[config.mk]
export PLATFORM = asap7
export DESIGN_NAME = tpp_role_sched
export DESIGN_NICKNAME = d
export VERILOG_FILES = /design/src/rtl/tpp_pkg.sv /design/src/rtl/tpp_role_decode.sv /design/src/rtl/tpp_role_sched.sv
export SDC_FILE = /design/constraint.sdc
export NUM_CORES = 1
export LEC_CHECK = 0
export BUFFER_PORTS_ARGS = -buffer_cell BUFx2_ASAP7_75t_R
export CORE_ASPECT_RATIO = 2
export CORE_UTILIZATION = 24
export CORNER = BC
export DETAILED_ROUTE_END_ITERATION = 8
export PLACE_DENSITY = 0.47
export SLEW_MARGIN = 20
export SYNTH_ARGS = -nofsm -noshare
export SYNTH_HDL_FRONTEND = slang
export SYNTH_SLANG_ARGS = --single-unit
[constraint.sdc]
# times in ps, capacitances in fF
create_clock -name clock -period 335 [get_ports clock]
set_input_delay 50.25 -clock clock [delete_from_list [all_inputs] [get_ports clock]]
set_output_delay 50.25 -clock clock [all_outputs]
set_load 1 [all_outputs]
[src/rtl/tpp_pkg.sv]
// Shared definitions for the triple ping-pong polyvec store: geometry
// constants, the polyvec index type and the mod-3 rotation helper.
package tpp_pkg;

    localparam int NUM_PV   = 3;
    localparam int PV_BANKS = 8;
    localparam int PV_AW    = 9;
    localparam int PV_DW    = 35;

    typedef logic [1:0] pv_idx_t;

    function automatic pv_idx_t pv_next(input pv_idx_t idx);
        return (idx == pv_idx_t'(NUM_PV - 1)) ? pv_idx_t'(0) : pv_idx_t'(idx + 2'd1);
    endfunction

endpackage

[src/rtl/tpp_role_decode.sv]
// Decodes the rotation pointer into the FILL/PROC/DRAIN polyvec selects
// and the one-hot FILL write-enable mask.
module tpp_role_decode
    import tpp_pkg::*;
(
    input  pv_idx_t    p_i,
    output pv_idx_t    fill_sel_o,
    output pv_idx_t    proc_sel_o,
    output pv_idx_t    drain_sel_o,
    output logic [2:0] fill_mask_o
);

    pv_idx_t drain_idx;

    always_comb begin
        drain_idx   = pv_next(p_i);
        fill_sel_o  = p_i;
        drain_sel_o = drain_idx;
        proc_sel_o  = pv_next(drain_idx);
        fill_mask_o = 3'b001 << p_i;
    end

endmodule

[src/rtl/tpp_role_sched.sv]
// Role scheduler for the TPP polyvec store: tracks stage completion, rotates
// FILL/PROC/DRAIN and issues INTT start / drain request. Optional INTT
// watchdog is enabled with the TPP_SCHED_TIMEOUT_EN macro.
module tpp_role_sched
    import tpp_pkg::*;
#(
    parameter int CNT_W = 16,
    parameter int TO_W  = 16
) (
    input  logic             clock,
    input  logic             reset,
    input  logic             io_i_run,
    input  logic             io_i_fill_done,
    input  logic             io_i_flush,
    input  logic             io_i_intt_done,
    input  logic             io_i_mux_done,
`ifdef TPP_SCHED_TIMEOUT_EN
    input  logic [TO_W-1:0]  io_i_to_limit,
    output logic             io_o_timeout,
`endif
    output logic [1:0]       io_o_fill_sel,
    output logic [1:0]       io_o_proc_sel,
    output logic [1:0]       io_o_drain_sel,
    output logic [2:0]       io_o_fill_mask,
    output logic             io_o_intt_start,
    output logic             io_o_drain_req,
    output logic             io_o_switch,
    output logic [CNT_W-1:0] io_o_switch_cnt,
    output logic             io_o_proto_err
);

    generate
        if (CNT_W < 1 || TO_W < 1) begin : g_bad_param
            $error("tpp_role_sched: CNT_W and TO_W must be at least 1");
        end
    endgenerate

    pv_idx_t          p_q, p_d;
    logic             v_proc_q, v_proc_d;
    logic             v_drain_q, v_drain_d;
    logic             f_done_q, f_done_d;
    logic             f_data_q, f_data_d;
    logic             i_done_q, i_done_d;
    logic             m_done_q, m_done_d;
    logic [CNT_W-1:0] cnt_q, cnt_d;
    logic             switch_q, switch_d;
    logic             start_q, start_d;
    logic             err_q, err_d;

    logic fill_evt, fill_err, intt_err, mux_err, swc;

    always_ff @(posedge clock or posedge reset) begin
        if (reset) begin
            p_q       <= '0;
            v_proc_q  <= 1'b0;
            v_drain_q <= 1'b0;
            f_done_q  <= 1'b0;
            f_data_q  <= 1'b0;
            i_done_q  <= 1'b0;
            m_done_q  <= 1'b0;
            cnt_q     <= '0;
            switch_q  <= 1'b0;
            start_q   <= 1'b0;
            err_q     <= 1'b0;
        end else begin
            p_q       <= p_d;
            v_proc_q  <= v_proc_d;
            v_drain_q <= v_drain_d;
            f_done_q  <= f_done_d;
            f_data_q  <= f_data_d;
            i_done_q  <= i_done_d;
            m_done_q  <= m_done_d;
            cnt_q     <= cnt_d;
            switch_q  <= switch_d;
            start_q   <= start_d;
            err_q     <= err_d;
        end
    end

    // A pulse landing in the switch cycle always hits an already-set flag
    // (or an invalid stage), so it is reported and dropped with no extra case.
    always_comb begin
        fill_evt = io_i_fill_done | io_i_flush;
        fill_err = fill_evt & f_done_q;
        intt_err = io_i_intt_done & (!v_proc_q | i_done_q);
        mux_err  = io_i_mux_done & (!v_drain_q | m_done_q);
        swc      = io_i_run & f_done_q & (i_done_q | !v_proc_q) & (m_done_q | !v_drain_q);

        p_d       = p_q;
        v_proc_d  = v_proc_q;
        v_drain_d = v_drain_q;
        f_done_d  = f_done_q;
        f_data_d  = f_data_q;
        i_done_d  = i_done_q;
        m_done_d  = m_done_q;
        cnt_d     = cnt_q;
        switch_d  = 1'b0;
        start_d   = 1'b0;
        err_d     = err_q | fill_err | intt_err | mux_err;

        if (swc) begin
            p_d       = pv_next(p_q);
            v_drain_d = v_proc_q;
            v_proc_d  = f_data_q;
            f_done_d  = 1'b0;
            f_data_d  = 1'b0;
            i_done_d  = 1'b0;
            m_done_d  = 1'b0;
            cnt_d     = cnt_q + CNT_W'(1);
            switch_d  = 1'b1;
            start_d   = f_data_q;
        end else begin
            if (fill_evt && !fill_err) begin
                f_done_d = 1'b1;
                f_data_d = io_i_fill_done;
            end
            if (io_i_intt_done && !intt_err) i_done_d = 1'b1;
            if (io_i_mux_done && !mux_err)   m_done_d = 1'b1;
        end
    end

`ifdef TPP_SCHED_TIMEOUT_EN
    logic [TO_W-1:0] to_q, to_d;
    logic            timeout_q, timeout_d;

    always_ff @(posedge clock or posedge reset) begin
        if (reset) begin
            to_q      <= '0;
            timeout_q <= 1'b0;
        end else begin
            to_q      <= to_d;
            timeout_q <= timeout_d;
        end
    end

    // Compare the next count so the flag rises in the cycle the count reaches the limit.
    always_comb begin
        to_d = to_q;
        if (swc) begin
            to_d = '0;
        end else if (v_proc_q && !i_done_q && to_q != io_i_to_limit) begin
            to_d = to_q + TO_W'(1);
        end
        timeout_d = timeout_q | ((io_i_to_limit != '0) && (to_d == io_i_to_limit));
    end

    assign io_o_timeout = timeout_q;
`endif

    tpp_role_decode u_decode (
        .p_i         (p_q),
        .fill_sel_o  (io_o_fill_sel),
        .proc_sel_o  (io_o_proc_sel),
        .drain_sel_o (io_o_drain_sel),
        .fill_mask_o (io_o_fill_mask)
    );

    assign io_o_intt_start = start_q;
    assign io_o_drain_req  = v_drain_q & !m_done_q;
    assign io_o_switch     = switch_q;
    assign io_o_switch_cnt = cnt_q;
    assign io_o_proto_err  = err_q;

endmodule

==> flow_summary_export.csv, run 1 <==
group,metric,value,unit
cells_and_area,drive_above_1_share,0.332,
sta,setup_viol,0,
synthesis,synth_top_area_share,0.515,
global_routing,grt_overflow,0,
clock_tree,cts.sinks,27,
cells_and_area,n_antenna_cell,0,
sta,period_share,0.608,
worst_setup_path,crit_buf_inv,2,
hold_path,hp-class,"input port to register",
cells_and_area,synthToLayoutAreaGrowth,30.6,%
detailed_routing,routed-via-count,1272,
sta,setup_ws,131,ps
power_and_ir_drop,p_leak,11.6,nW
power_and_ir_drop,totalPowerFinal,443,uW
sta,finalHoldViolCount,0,
worst_setup_path,worstReg2RegStart,"f_done_q$_DFFE_PP0P_",
worst_setup_path,worstPathCellList,"NAND2x2, INVx1, BUFx2",
hold_path,hold_start,"io_i_mux_done",
clock_tree,postCtsHoldBufs,0,
worst_setup_path,crit_required,285,ps
worst_setup_path,crit_path_start,"m_done_q$_DFFE_PP0P_",
clock_tree,tritoncts,"done",
sta,max_slew_margin,0.474,
synthesis,yosys_warnings,1,
synthesis,yosysMostFrequentCell,"INVx1",
global_routing,first_global_vias,1242,
detailed_routing,dr.first_iter.drc_count,20,
place,gp_congestion,0.494,
clock_tree,htreeDepth,1,
clock_tree,cts-buffers-inserted,3,
place,dp_cells,277,
synthesis,postSynthCellCount,129,
global_routing,grt_pass1_wl,594,um
synthesis,synth_ff_type,"DFFASRHQNx1",
detailed_routing,wl_m3,193,um
floorplanning,die_h,14.9,um
worst_setup_path,cp_data_arrival_time,154,ps
detailed_routing,via_per_inst,4.53,
sta,worstMarginPinSlew,168,ps
clock_tree,cts_setup_buffers,0,
detailed_routing,firstDrtPassIters,3,
cells_and_area,fin_nets,195,
synthesis,synth.area.top_cells,"DFFASRHQNx1 (52%), XNOR2x1 (7.0%), INVx1 (6.2%)",
outcome,status,"finished clean",
worst_setup_path,crit_path_top_delay_cell,"DFFASRHQNx1",
floorplanning,die-width,8.43,um
cells_and_area,stdcell_count,281,
floorplanning,boundaryPins,36,
global_routing,grt_start_max_net_pins,28,
floorplanning,dieArea,125,um2
flow_run,maxCapViolations,0,
clock_tree,clockBufferDepth,2,
worst_setup_path,cp_top_family,"flip-flops",
power_and_ir_drop,ir_drop,2260,uV
detailed_routing,wl_m4,27,um
power_and_ir_drop,p_per_area,17100,nW/um2
sta,slew_viol_final,0,
global_routing,track_usage,0.0388,
worst_setup_path,crit_type,"register to primary output",
floorplanning,initial_core_util,0.246,
synthesis,yosysSeqAreaShare,0.515,
worst_setup_path,path_max_fanout,7,
clock_tree,clk_latency,41,ps
synthesis,syn-cell-area,19.9,um2
worst_setup_path,cp-start-kind,"register",
sta,finalClockSkew,2.46,ps
sta,fin_setup_tns,0,ps
synthesis,synth_area_per_cell,0.154,um2
floorplanning,rows,47,
synthesis,yosysUniqueCellTypes,24,
synthesis,yosys.area.top_type,"DFFASRHQNx1",
clock_tree,cts_resized,0,
hold_path,hold_path_end,"m_done_q$_DFFE_PP0P_",
hold_path,hold_depth,2,
worst_setup_path,r2r_end,"io_o_switch_cnt[12]$_DFFE_PP0P_",
worst_setup_path,cp-end-kind,"primary output",
cells_and_area,fillCellCount,435,
sta,rsz0062_at_grt,"no",
place,post-dp-hpwl,295,um
detailed_routing,routedWlPerCell,1.32,um
worst_setup_path,worstRegToRegCells,5,
place,place_ws,138,ps
synthesis,synthTopCellsByCount,"INVx1 (28), DFFASRHQNx1 (27), AND2x2 (8), OR4x1 (8), XNOR2x1 (8)",
synthesis,synth-seq-cells,27,
detailed_routing,final_antenna_net_count,0,
floorplanning,core-area,80.9,um2
sta,fmax,4910,MHz
clock_tree,root_buffer,"BUFx4",
detailed_routing,drc,0,
place,io_buffers,35,
synthesis,async_flop_share,1.00,
worst_setup_path,crit_path_max_incr_delay,53,ps
worst_setup_path,r2r_slack,135,ps
detailed_routing,wl,370,um
detailed_routing,drt-m2-wl,125,um
sta,fin_crit,204,ps
clock_tree,clk_pin_slew,21,ps
==> worst reg2reg max path: cells and delay by family (launching register included) <==
kind	cells	stage delay (ps)
compound gates	1	40
xor+xnor	1	21
buf+inv	1	7
flops	1	63
simple gates	2	56
==> cells in the final DEF, fill, tap and decap left out <==
master       count
INVx1           28
INVx2            2
OR3x1            5
XNOR2x1          8
NAND2x1          2
OA21x2           2
AND2x2           8
BUFx4            3
AOI21x1          2
DFFASRHQNx1     27
OR5x1            3
BUFx2           36
AO221x1          1
XNOR2x2          6
NAND2x2          2
TIEHIx1         27
NAND3x2          1
AND3x1           3
OAI21x1          3
AO21x1           5
OR2x2            1
OR4x1            8
NOR2x1           3
OA211x2          1
==> layout make-up <==
class / instances / area (um2) / area share
Clock buffer: 4 / 0.379 / 0.0146
Inverter: 30 / 1.34 / 0.0517
Multi-Input combinational cell: 64 / 7.52 / 0.290
Sequential cell: 27 / 10.2 / 0.394
Tap cell: 94 / 2.74 / 0.106
Tie cell: 27 / 1.18 / 0.0455
Timing Repair Buffer: 35 / 2.55 / 0.0983
==> metal layers <==
layer	global-route usage	share of wire	vias up
M2	0.0744	0.34	716
M1	-	-	474
M5	0.0279	0.062	0
M4	0.00922	0.073	21
M6	0	0	0
M3	0.0782	0.52	61
M7	0	0	-
==> how the worst max path moves through the flow <==
stage / end / cells after the start
5_1_grt: io_o_drain_req / 3
2_1_floorplan: io_o_switch_cnt[7]$_DFFE_PP0P_ / 8
3_3_place_gp: io_o_switch_cnt[12]$_DFFE_PP0P_ / 5
6_report: io_o_drain_req / 3
4_1_cts: io_o_drain_req / 3
3_5_place_dp: io_o_switch_cnt[12]$_DFFE_PP0P_ / 5
==> logic make-up (layout without fill, tap and decap cells) <==
family | after synthesis | after routing | synth area share
buffers and inverters | 37 | 69 | 0.104
other | 1 | 27 | 0.00220
xor gates and xnor gates | 14 | 14 | 0.119
DFF | 27 | 27 | 0.515
and+or+nand+nor | 36 | 36 | 0.185
AOI/OAI and AO/OA | 14 | 14 | 0.0748
==> power breakdown <==
group	switching, mW	internal, mW
registers	0.0342	0.150
logic	0.0935	0.102
clock network	0.0370	0.0256
==> registers in the layout, indices dropped and copies added (netlist names) <==
signal / cells
f_data_q: 1
f_done_q: 1
i_done_q: 1
io_o_intt_start: 1
io_o_proto_err: 1
io_o_switch: 1
io_o_switch_cnt: 16
m_done_q: 1
p_q: 2
v_drain_q: 1
v_proc_q: 1
==> per-stage QoR <==
step	cell area, um2	hold WS (ps)	utilization
3_5_place_dp	25.6	42.3	0.316
6_report	26.0	20.7	0.321
4_1_cts	26.0	19.8	0.321
5_1_grt	26.0	19.6	0.321
2_1_floorplan	21.0	42.3	-
3_3_place_gp	25.6	42.1	0.316
Power figures use the tool's default switching activity.
==> inputs of run 2 (changes only) <==
Settings changed: ABC_AREA from default to 1, PLACE_DENSITY 0.47 to 0.46.
Clock period 335 ps to 208 ps, I/O delays scaled along.
==> flow_summary_export.csv, run 2 <==
group,metric,value,unit
outcome,status,"finished clean",
global_routing,track_usage,0.0424,
cells_and_area,fin_nets,234,
sta,finalHoldViolCount,0,
worst_setup_path,cp_data_arrival_time,214,ps
sta,max_slew_margin,0.799,
power_and_ir_drop,swShare,0.406,
floorplanning,die-width,8.99,um
clock_tree,root_buffer,"BUFx4",
sta,period_share,0.888,
clock_tree,postCtsHoldBufs,0,
power_and_ir_drop,power_frac_comb,0.478,
synthesis,yosys.area.top_type,"DFFASRHQNx1",
sta,setup_viol,0,
power_and_ir_drop,p_leak,14.7,nW
detailed_routing,routedWlPerCell,1.37,um
synthesis,yosysSeqAreaShare,0.437,
sta,rsz0062_at_grt,"no",
detailed_routing,firstDrtPassIters,2,
floorplanning,rows,51,
cells_and_area,largest_reg_flops,16,
clock_tree,clockBufferDepth,2,
worst_setup_path,crit_type,"register to register",
synthesis,async_flop_share,1.00,
power_and_ir_drop,power.switching,320,uW
synthesis,synth_top_area_share,0.437,
floorplanning,boundaryPins,36,
synthesis,synth_area_per_cell,0.143,um2
cells_and_area,final_util,0.316,
floorplanning,die_h,16.0,um
sta,slew_viol_final,0,
synthesis,synth_ff_type,"DFFASRHQNx1",
place,post-dp-hpwl,369,um
synthesis,postSynthCellCount,164,
global_routing,grt_overflow,0,
clock_tree,cts_setup_buffers,0,
hold_path,hold_depth,2,
synthesis,yosys_warnings,1,
cells_and_area,n_antenna_cell,0,
global_routing,grt_start_max_net_pins,28,
worst_setup_path,cp_top_family,"simple AND/OR/NAND/NOR gates",
synthesis,synthTopCellsByCount,"INVx1 (33), DFFASRHQNx1 (27), NOR2x1 (27), NAND2x1 (17), NAND3x1 (10)",
floorplanning,initial_core_util,0.246,
clock_tree,htreeDepth,1,
sta,fin_setup_tns,0,ps
clock_tree,tritoncts,"done",
worst_setup_path,cp-end-kind,"register",
detailed_routing,wl_m4,21,um
worst_setup_path,cp-start-kind,"register",
worst_setup_path,crit_buf_inv,2,
detailed_routing,final_antenna_net_count,0,
synthesis,syn-cell-area,23.4,um2
power_and_ir_drop,intPower,467,uW
synthesis,yosysUniqueCellTypes,24,
cells_and_area,most-common-layout-cells,"BUFx2 (36), INVx1 (33), NOR2x1 (27), DFFASRHQNx1 (27), TIEHIx1 (27)",
global_routing,first_global_vias,1524,
clock_tree,clk_latency,41,ps
sta,fmax,5420,MHz
cells_and_area,drive_above_1_share,0.305,
sta,worstMarginPinSlew,64.2,ps
worst_setup_path,cp_num_cells,6,
power_and_ir_drop,ir_drop,4880,uV
detailed_routing,wl,448,um
power_and_ir_drop,p_seq_frac,0.392,
cells_and_area,final_common_cell,"BUFx2",
clock_tree,cts_resized,0,
cells_and_area,synthToLayoutAreaGrowth,28.4,%
detailed_routing,via_per_inst,4.32,
synthesis,yosysMostFrequentCell,"INVx1",
worst_setup_path,crit_required,237,ps
detailed_routing,routed-via-count,1418,
global_routing,grt_pass1_wl,739,um
place,io_buffers,35,
synthesis,synth.area.top_cells,"DFFASRHQNx1 (44%), NOR2x1 (10%), NAND3x1 (6.8%)",
flow_run,maxCapViolations,0,
clock_tree,cts.sinks,27,
clock_tree,clk_pin_slew,22,ps
clock_tree,cts-buffers-inserted,3,
floorplanning,dieArea,144,um2
floorplanning,core-area,95.2,um2
power_and_ir_drop,p_per_area,26200,nW/um2
detailed_routing,wl_m3,267,um
place,gp_congestion,0.489,
detailed_routing,drc,0,
worst_setup_path,crit_path_max_incr_delay,47,ps
cells_and_area,fillCellCount,505,
worst_setup_path,worstPathCellList,"INVx1, NOR2x1, NOR3x2, BUFx3, AO21x1, AND2x4",
hold_path,hp-class,"input port to register",
worst_setup_path,worstRegToRegCells,6,
worst_setup_path,path_max_fanout,11,
synthesis,synth-seq-cells,27,
sta,finalClockSkew,2.40,ps
sta,fin_crit,185,ps
power_and_ir_drop,power_frac_clock,0.130,
worst_setup_path,crit_path_top_delay_cell,"DFFASRHQNx1",
detailed_routing,dr.first_iter.drc_count,22,
detailed_routing,drt-m2-wl,136,um
[run 2: path summary, 6_finish.rpt]
check	start	end	slack [ps]
worst min register to register	io_o_switch_cnt[15]$_DFFE_PP0P_	io_o_switch_cnt[15]$_DFFE_PP0P_	42
worst min-delay path	io_i_mux_done	m_done_q$_DFFE_PP0P_	3
max in group asynchronous	reset	io_o_switch_cnt[8]$_DFFE_PP0P_	182
worst max-delay path	i_done_q$_DFFE_PP0P_	io_o_switch_cnt[1]$_DFFE_PP0P_	23
min in group asynchronous	reset	io_o_switch_cnt[3]$_DFFE_PP0P_	11
worst max register to register	i_done_q$_DFFE_PP0P_	io_o_switch_cnt[1]$_DFFE_PP0P_	23
[run 2: cell type report]
class                      instances  area (um2)  share of cell area
multi-input combinational         95        10.9               0.363
timing repair buffer              38        2.81              0.0935
sequential                        27        10.2               0.340
tap                              102        2.97              0.0988
inverter                          35        1.57              0.0523
tie                               27        1.18              0.0392
clock buffer                       4       0.379              0.0126
[run 2: cell families (layout without fill, tap and decap cells)]
group / count (synthesis) / after routing / share of synthesized area
buf+inv: 41 / 77 / 0.0946
other cells: 1 / 27 / 0.00187
xor+xnor: 12 / 12 / 0.0846
compound gates: 17 / 17 / 0.0734
simple gates: 66 / 66 / 0.309
flops: 27 / 27 / 0.437
[run 2: metrics by stage]
| step | power [mW] | setup WS (ps) | hold WS, ps | area, um2 | cells |
|---|---|---|---|---|---|
| after floorplan | 0.620 | 40.9 | 34.9 | 24.6 | 190 |
| after global placement | 0.697 | 31.0 | 41.5 | 29.7 | 324 |
| after detailed placement | 0.697 | 28.7 | 42.4 | 29.7 | 324 |
| after CTS | 0.798 | 25.4 | 2.22 | 30.1 | 328 |
| after global routing | 0.822 | 17.9 | 2.70 | 30.1 | 328 |
| final | 0.787 | 23.3 | 3.00 | 30.1 | 328 |
[run 2: power by group through the flow]
stage	Combinational, mW	Sequential (mW)	Clock [mW]
floorplan	0.311	0.309	0
global placement	0.382	0.314	0
detailed placement	0.383	0.315	0
CTS	0.384	0.309	0.105
global route	0.400	0.313	0.109
finish	0.377	0.308	0.102
[run 2: routing by layer]
layer | share of wire | GRT usage | vias to the layer above
M7 | 0 | 0 | -
M6 | 0 | 0 | 0
M5 | 0.051 | 0.0214 | 0
M4 | 0.047 | 0.0117 | 27
M3 | 0.60 | 0.0996 | 50
M2 | 0.30 | 0.0701 | 771
M1 | - | - | 570
==> inputs of run 3 (changes only) <==
Settings changed: CORE_MARGIN from default to 0.75, PLACE_DENSITY 0.46 to default.
==> flow_summary_export.csv, run 3 (synthesis gave the netlist of run 2 again) <==
group,metric,value,unit
cells_and_area,multi_input_area,10.9,um2
power_and_ir_drop,ir_drop,3780,uV
detailed_routing,routedWlPerCell,1.28,um
global_routing,use_m4,0.0105,
sta,worstMarginPinSlew,62.8,ps
sta,fin_setup_tns,0,ps
sta,fmax,5570,MHz
cells_and_area,final_common_cell,"BUFx2",
worst_setup_path,crit_type,"register to register",
clock_tree,tritoncts,"done",
detailed_routing,via_per_inst,4.38,
sta,max_slew_margin,0.804,
global_routing,first_global_vias,1463,
clock_tree,cts.sinks,27,
hold_path,hold_start,"io_i_mux_done",
power_and_ir_drop,p_per_area,26100,nW/um2
detailed_routing,drc,0,
place,place_ws,31.7,ps
global_routing,grt_start_max_net_pins,28,
worst_setup_path,path_max_fanout,5,
clock_tree,clockBufferDepth,2,
global_routing,gr-usage-m3,0.101,
cells_and_area,final_util,0.314,
worst_setup_path,crit_path_top_delay_cell,"DFFASRHQNx1",
power_and_ir_drop,p_seq_frac,0.392,
cells_and_area,synthToLayoutAreaGrowth,28.4,%
sta,period_share,0.863,
place,dp_cells,324,
power_and_ir_drop,p_leak,14.7,nW
sta,setup_viol,0,
worst_setup_path,cp_top_family,"simple AND/OR/NAND/NOR gates",
cells_and_area,fillCellCount,499,
clock_tree,clk_pin_slew,21,ps
sta,setup_ws,28.5,ps
worst_setup_path,crit_path_max_incr_delay,55,ps
place,post-dp-hpwl,350,um
sta,slew_viol_final,0,
sta,fin_crit,180,ps
power_and_ir_drop,totalPowerFinal,786,uW
global_routing,grt_pass1_wl,697,um
power_and_ir_drop,power.switching,319,uW
cells_and_area,fin_nets,234,
sta,finalHoldViolCount,0,
detailed_routing,wl,421,um
detailed_routing,dr.first_iter.drc_count,10,
worst_setup_path,crit_required,236,ps
cells_and_area,drive_above_1_share,0.305,
place,io_buffers,35,
floorplanning,dieArea,131,um2
worst_setup_path,crit_buf_inv,0,
cells_and_area,stdcell_count,328,
outcome,status,"finished clean",
cells_and_area,regArea,10.2,um2
worst_setup_path,cp-end-kind,"register",
power_and_ir_drop,power_frac_comb,0.481,
clock_tree,postCtsHoldBufs,0,
cells_and_area,n_antenna_cell,0,
power_and_ir_drop,power_frac_clock,0.127,
clock_tree,htreeDepth,1,
floorplanning,boundaryPins,36,
global_routing,busiest_layer,"M3",
place,gp_congestion,0.505,
global_routing,use_m2,0.0746,
power_and_ir_drop,swShare,0.405,
flow_run,maxCapViolations,0,
global_routing,grt_overflow,0,
clock_tree,cts_resized,0,
floorplanning,initial_core_util,0.244,
floorplanning,die-width,8.49,um
detailed_routing,firstDrtPassIters,2,
floorplanning,rows,51,
cells_and_area,most-common-layout-cells,"BUFx2 (36), INVx1 (33), NOR2x1 (27), DFFASRHQNx1 (27), TIEHIx1 (27)",
sta,finalClockSkew,2.46,ps
clock_tree,clk_latency,41,ps
detailed_routing,routed-via-count,1436,
floorplanning,die_h,15.5,um
cells_and_area,largest_reg_flops,16,
worst_setup_path,cp-start-kind,"register",
detailed_routing,final_antenna_net_count,0,
worst_setup_path,cp_data_arrival_time,208,ps
clock_tree,root_buffer,"BUFx4",
worst_setup_path,worstPathCellList,"NOR2x2, NAND2x2, NOR2x1, NAND3x1, XOR2x1",
clock_tree,cts-buffers-inserted,3,
power_and_ir_drop,intPower,467,uW
worst_setup_path,worstReg2RegStart,"io_o_switch_cnt[0]$_DFFE_PP0P_",
floorplanning,core-area,95.9,um2
sta,rsz0062_at_grt,"no",
global_routing,track_usage,0.0439,
clock_tree,cts_setup_buffers,0,
worst_setup_path,crit_path_start,"io_o_switch_cnt[0]$_DFFE_PP0P_",
hold_path,hp-class,"input port to register",
## run 3: power by group through the flow
stage | clock (mW) | combinational (mW) | sequential [mW]
floorplan | 0 | 0.311 | 0.309
global placement | 0 | 0.379 | 0.313
detailed placement | 0 | 0.381 | 0.314
CTS | 0.103 | 0.383 | 0.309
global route | 0.108 | 0.399 | 0.312
finish | 0.100 | 0.378 | 0.308
## run 3: final timing paths
check	depth (start not counted)	end	slack, ps
max in group asynchronous	3	io_o_switch_cnt[6]$_DFFE_PP0P_	182
max reg2reg	5	io_o_switch_cnt[15]$_DFFE_PP0P_	28
min reg2reg	1	io_o_switch_cnt[15]$_DFFE_PP0P_	42
min in group asynchronous	3	p_q[0]$_DFFE_PP0P_	10
max	5	io_o_switch_cnt[15]$_DFFE_PP0P_	28
min	2	m_done_q$_DFFE_PP0P_	3
## run 3: layout make-up
class	count	area share
inverter	35	0.0523
tap	102	0.0988
tie	27	0.0392
timing repair buffer	38	0.0935
sequential	27	0.340
multi-input combinational	95	0.363
clock buffer	4	0.0126
## run 3: through the flow
step | hold WS (ps) | instance area (um2)
CTS | 2.21 | 30.1
detailed placement | 41.8 | 29.7
global route | 2.23 | 30.1
global placement | 41.7 | 29.7
floorplan | 34.9 | 24.6
finish | 3.14 | 30.1
## run 3: per-layer routing
metal / up-vias / routed length, um
M2: 779 / 123
M4: 28 / 22
M7: - / 0
M1: 571 / -
M3: 58 / 247
M5: 0 / 27
M6: 0 / 0
## run 3: worst reg2reg max path: cells and delay by family (launching register included)
family / cells / stage delay (ps)
simple gates: 4 / 94
xor+xnor: 1 / 18
flops: 1 / 55
